## src/rtl/cordic_log_sched.sv

```systemverilog
// Round-robin scheduler sharing one cordic_log pipeline between NREQ requesters.
// Optional per-requester grant counters: define CORDIC_LOG_SCHED_STATS_EN.
module cordic_log_sched #(
    parameter int NREQ  = 4,
    parameter int WD    = 32,
    parameter int DEPTH = 24
) (
    input  logic                 i_clk,
    input  logic                 i_arst,
    input  logic [NREQ-1:0]      i_req_valid,
    input  logic [NREQ*WD-1:0]   i_req_data,
    output logic [NREQ-1:0]      o_req_ready,
    output logic [NREQ-1:0]      o_rsp_valid,
    output logic [31:0]          o_rsp_data,
    output logic                 o_rsp_err,
    output logic                 o_busy,
    output logic                 o_sync_err,
`ifdef CORDIC_LOG_SCHED_STATS_EN
    output logic [NREQ*16-1:0]   o_stat_cnt,
`endif
    output logic                 p_adv,
    output logic [WD-1:0]        p_data,
    input  logic                 p_res_valid,
    input  logic [31:0]          p_res_data
);

    localparam int IDW = $clog2(NREQ);

    typedef enum logic [1:0] {S_IDLE, S_RUN, S_DRAIN} state_t;

    state_t                      r_state;
    logic [IDW-1:0]              r_ptr;
    logic [DEPTH-1:0]            r_vld_pipe;
    logic [DEPTH-1:0]            r_zero_pipe;
    logic [DEPTH-1:0][IDW-1:0]   r_id_pipe;

    logic                        w_gnt;
    logic [IDW-1:0]              w_gnt_id;
    logic [IDW:0]                w_idx;
    logic [NREQ-1:0]             w_ready;
    logic [WD-1:0]               w_opnd;
    logic                        w_adv;
    logic                        w_empty_after;
    logic                        w_exp_res;

    // Round-robin search starting at r_ptr; no grants while reset is asserted.
    always_comb begin
        w_gnt    = 1'b0;
        w_gnt_id = '0;
        w_idx    = '0;
        for (int i = 0; i < NREQ; i++) begin
            w_idx = {1'b0, r_ptr} + (IDW+1)'(i);
            if (w_idx >= (IDW+1)'(NREQ))
                w_idx = w_idx - (IDW+1)'(NREQ);
            if (!w_gnt && i_req_valid[w_idx[IDW-1:0]]) begin
                w_gnt    = 1'b1;
                w_gnt_id = w_idx[IDW-1:0];
            end
        end
        if (i_arst)
            w_gnt = 1'b0;
    end

    always_comb begin
        w_ready = '0;
        for (int k = 0; k < NREQ; k++)
            w_ready[k] = w_gnt && (w_gnt_id == IDW'(k));
    end

    assign w_opnd        = i_req_data[w_gnt_id*WD +: WD];
    assign w_adv         = w_gnt || (r_state != S_IDLE);
    assign w_empty_after = ~|r_vld_pipe[DEPTH-2:0];
    // Pipeline reports valid only for real non-zero operands.
    assign w_exp_res     = r_vld_pipe[DEPTH-1] && !r_zero_pipe[DEPTH-1];

    assign o_req_ready = w_ready;
    assign p_adv       = w_adv;
    assign p_data      = w_gnt ? w_opnd : '0;
    assign o_busy      = (r_state != S_IDLE);

    always_ff @(posedge i_clk or posedge i_arst) begin
        if (i_arst) begin
            r_state     <= S_IDLE;
            r_ptr       <= '0;
            r_vld_pipe  <= '0;
            r_zero_pipe <= '0;
            r_id_pipe   <= '0;
            o_rsp_valid <= '0;
            o_rsp_data  <= '0;
            o_rsp_err   <= 1'b0;
            o_sync_err  <= 1'b0;
        end else begin
            o_rsp_valid <= '0;
            o_rsp_data  <= '0;
            o_rsp_err   <= 1'b0;

            if (w_gnt)
                r_ptr <= (w_gnt_id == IDW'(NREQ-1)) ? '0 : w_gnt_id + 1'b1;

            if (w_adv) begin
                r_vld_pipe  <= {r_vld_pipe[DEPTH-2:0], w_gnt};
                r_zero_pipe <= {r_zero_pipe[DEPTH-2:0], w_gnt && (w_opnd == '0)};
                r_id_pipe   <= {r_id_pipe[DEPTH-2:0], w_gnt_id};
                if (r_vld_pipe[DEPTH-1]) begin
                    o_rsp_valid[r_id_pipe[DEPTH-1]] <= 1'b1;
                    if (r_zero_pipe[DEPTH-1]) begin
                        o_rsp_err  <= 1'b1;
                        o_rsp_data <= 32'h8000_0000;
                    end else begin
                        o_rsp_data <= p_res_data;
                    end
                end
                if (w_exp_res != p_res_valid)
                    o_sync_err <= 1'b1;
            end

            case (r_state)
                S_IDLE:  if (w_gnt) r_state <= S_RUN;
                default: begin
                    if (w_gnt)              r_state <= S_RUN;
                    else if (w_empty_after) r_state <= S_IDLE;
                    else                    r_state <= S_DRAIN;
                end
            endcase
        end
    end

`ifdef CORDIC_LOG_SCHED_STATS_EN
    logic [NREQ-1:0][15:0] r_stat;

    always_ff @(posedge i_clk or posedge i_arst) begin
        if (i_arst) begin
            r_stat <= '0;
        end else begin
            for (int k = 0; k < NREQ; k++)
                if (w_ready[k] && r_stat[k] != 16'hFFFF)
                    r_stat[k] <= r_stat[k] + 16'd1;
        end
    end

    assign o_stat_cnt = r_stat;
`endif

endmodule
```

## config.mk

```make
export PLATFORM = asap7
export DESIGN_NAME = cordic_log_sched
export DESIGN_NICKNAME = d
export VERILOG_FILES = /design/src/rtl/cordic_log_sched.sv
export SDC_FILE = /design/constraint.sdc
export NUM_CORES = 1
export LEC_CHECK = 0
export BUFFER_PORTS_ARGS = -buffer_cell BUFx2_ASAP7_75t_R
export CORE_UTILIZATION = 54
export CORNER = TC
export CTS_BUF_LIST = BUFx4_ASAP7_75t_R BUFx8_ASAP7_75t_R BUFx16f_ASAP7_75t_R
export CTS_CLUSTER_DIAMETER = 30
export DETAILED_ROUTE_END_ITERATION = 16
export HOLD_SLACK_MARGIN = 2.0
export PLACE_DENSITY = 0.83
export SLEW_MARGIN = 20
export SYNTH_ARGS = -nofsm -noshare
export SYNTH_HDL_FRONTEND = slang
export SYNTH_SLANG_ARGS = --single-unit
```

## constraint.sdc

```tcl
# times in ps, capacitances in fF
create_clock -name i_clk -period 535 [get_ports i_clk]
set_clock_uncertainty 10 [all_clocks]
set_input_delay 53.5 -clock i_clk [delete_from_list [all_inputs] [get_ports i_clk]]
set_output_delay 53.5 -clock i_clk [all_outputs]
set_load 1 [all_outputs]
```

==> reports/summary.txt <==
status -> finished, final reports clean
switching part of the total -> 33.8%
CTS H-tree lvls -> 4
Clock Sinks -> 138
Yosys cell types -> 32
crit path DAT -> 450 ps
drt via density -> 6.70
DP Wirelength -> 1.74 mm
Filler cells -> 904
Net count, final -> 1357
Cells after DPL -> 1163
pre-CTS WS -> 104 ps
Post-DP Area -> 133 um^2
worst hold slack -> 4.45 ps
Worst slew margin -> 33.4%
CTS buffer count -> 17
CP endpoint kind -> output pin
Finished Layout Cells -> 1307
Initial Utilization -> 54.9%
# resized after CTS -> 0
Worst R2R Setup Slack -> 94 ps
sequential power share -> 33.9%
Compound-Gate Fraction of Synth Area -> 25.9%
Avg WL per Cell -> 2.05 um
Initial DRC Count -> 282
Synth Register Bits -> 138
mean post-synth cell area -> 0.150 um^2
die area -> 264 um^2
Crit Path Category -> reg2out
sequential share of the synthesized area -> 47.8%
Cell Rows -> 52
Root Driver -> BUFx4
Startpoint Class -> register
final period utilization -> 96.1%
P per Cell Area -> 9160 nW/um^2
Max Clk Rate -> 1.95 GHz
Critical Path RT -> 472 ps
Layout area overhead -> 35.0%
die span in x -> 16.2 um
Core ar. -> 199 um^2
total power -> 1.35 mW
Synth Cell Area -> 110 um^2
Syn. warnings -> 1
async set-or-reset flop fraction in the synthesized netlist -> 100%
Combinational Power Share -> 37.7%
clock group share of total power -> 28.4%
minimum clock period -> 514 ps
Peak VDD IR -> 3140 uV
DRT Pass-1 Iters -> 4
setup violators final -> 0
Internal Power -> 896 uW
Post CTS Setup Buffer Count -> 0
grt ovf -> 0
post-synthesis adder-cell area fraction -> 0%
CTS tree -> done
XOR/XNOR Fraction of Synth Area -> 0.293%
Worst Path Max Fanout -> 35
final WL -> 2.67 mm
largest family of logic cells by synthesized area -> compound AO/OA/AOI/OAI gates
DR vias -> 8753
Skew-Pair Late Insertion Delay -> 107 ps
Setup Total Neg Slack -> 0 ps
Psw -> 457 uW
leak pwr -> 112 nW
setup ws final -> 21.1 ps
Simple-Gate Fraction of Synth Area -> 19.2%
Max Slew Vio Count -> 0
cell count after synthesis -> 728
cell area after layout -> 148 um^2
worst min path class -> in2reg
Least-Margin Pin Slew -> 213 ps
final hold viol count -> 0
IO Pins -> 243
post-layout util -> 74.2%
Die Span Y -> 16.2 um
GRT Util Overall -> 12.1%
Top FF cell, synth -> DFFASRHQNx1
max cap viols -> 0
proportion of layout cells with a drive suffix above 1 -> 50.6%
GP Congestion -> 0.571
first-pass GRT wire length -> 4.13 mm
vias in the first global route -> 8331
RSZ-0062 raised after global routing -> no
DRC -> 0
largest net degree at the start of global routing -> 91
IO buf count -> 242
n_diodes -> 0
CTS clk-pin slew, worst paths -> 14 ps
clk buf depth -> 2
Antenna Nets Post-Route -> 0
-- layer usage --
layer / track usage [%] / vias up / wire, um
M7: 0 / - / 0
M6: 0 / 0 / 0
M5: 3.30 / 0 / 105
M4: 7.89 / 96 / 463
M3: 24.1 / 730 / 1290
M2: 24.5 / 4656 / 809
M1: - / 3271 / -
-- registers in the layout, summed over array words and instances, names as in the netlist --
| name | count |
|---|---|
| o_rsp_data | 32 |
| r_vld_pipe | 24 |
| o_rsp_valid | 4 |
| r_ptr | 2 |
| r_state | 2 |
| r_id_pipe | 48 |
| o_rsp_err | 1 |
| o_sync_err | 1 |
| r_zero_pipe | 24 |
-- worst max-delay path, cell delays in order, from the launching register on --
cell and delay, ps:
DFFASRHQNx1 74, INVx1 22, OA211x2 47, OA21x2 65, AND2x2 41, OR3x1 28
OA21x2 21, AND2x2 20, BUFx2 21
-- cells in the mapped netlist (all sizes together), types with 7 or more instances --
cell type / number / area [um^2]
AND2: 139 / 12.2
DFFASRHQN: 138 / 52.3
AOI21: 108 / 12.6
INV: 63 / 2.76
BUF: 59 / 4.72
AND3: 50 / 4.37
OA211: 36 / 4.20
AO21: 35 / 3.06
AO211: 13 / 3.03
OA21: 12 / 1.22
NAND2: 10 / 0.875
OR3: 8 / 0.700
AOI211: 7 / 1.22
-- cells in the final DEF, fill, tap and decap left out, types with 4 or more instances in the layout --
cell,Yosys,layout
BUFx2,46,351
AND2x2,139,139
DFFASRHQNx1,138,138
TIEHIx1,1,138
AOI21x1,108,108
INVx1,63,61
AND3x1,50,50
OA211x2,36,36
AO21x1,35,35
BUFx16f,0,16
AO211x2,13,13
OA21x2,12,12
NAND2x1,10,10
OR3x1,8,8
BUFx3,11,8
AOI211x1,7,7
OR4x1,6,6
OA22x2,6,6
NOR2x1,5,5
INVx4,0,5
AO22x1,5,5
NAND3x1,5,5
BUFx6f,1,5
OAI21x1,3,4
AO221x1,4,4
-- power groups by stage --
stage | clock network, mW | logic, mW | registers, mW
CTS | 0.386 | 0.494 | 0.465
floorplan | 0 | 0.404 | 0.456
detailed placement | 0 | 0.472 | 0.470
finish | 0.384 | 0.510 | 0.459
global route | 0.398 | 0.534 | 0.465
global placement | 0 | 0.467 | 0.469
-- final timing paths --
check                                                from                          end  cells after the start
worst min register to register  r_id_pipe[43]$_DFFE_PP0P_    r_id_pipe[45]$_DFFE_PP0P_                      1
worst min-delay path                       p_res_data[18]     o_rsp_data[18]$_DFF_PP0_                      5
worst max register to register       r_ptr[1]$_DFFE_PP0P_   r_zero_pipe[0]$_DFFE_PP0P_                      9
worst max-delay path                 r_ptr[1]$_DFFE_PP0P_                    p_data[5]                      8
min in group asynchronous                          i_arst     r_id_pipe[6]$_DFFE_PP0P_                      5
max in group asynchronous                          i_arst  r_zero_pipe[23]$_DFFE_PP0P_                      6
-- cell families (layout without fill, tap and decap cells) --
logic type,after synthesis,in the layout
buffers and inverters,122,459
other,1,138
DFF,138,138
AOI/OAI and AO/OA,232,233
xor gates and xnor gates,2,2
and+or+nand+nor,233,233
-- what timing repair did --
action | 4_1_cts | 5_1_grt
hold buffers | 101 | 8
endpoints found under the hold margin | 87 | 12
setup endpoints to repair | 0 | 7
-- cell type report --
cell class	count	area [um^2]	share of cell area (%)
Sequential cell	138	52.3	35.4
Multi-Input combinational cell	468	49.8	33.7
Timing Repair Buffer	364	27.0	18.3
Tie cell	138	6.04	4.08
Clock buffer	22	5.96	4.03
Tap cell	104	3.03	2.05
Inverter	63	2.84	1.92
Clock inverter	10	0.816	0.552
Note: power is estimated with default switching activity, not from simulation.
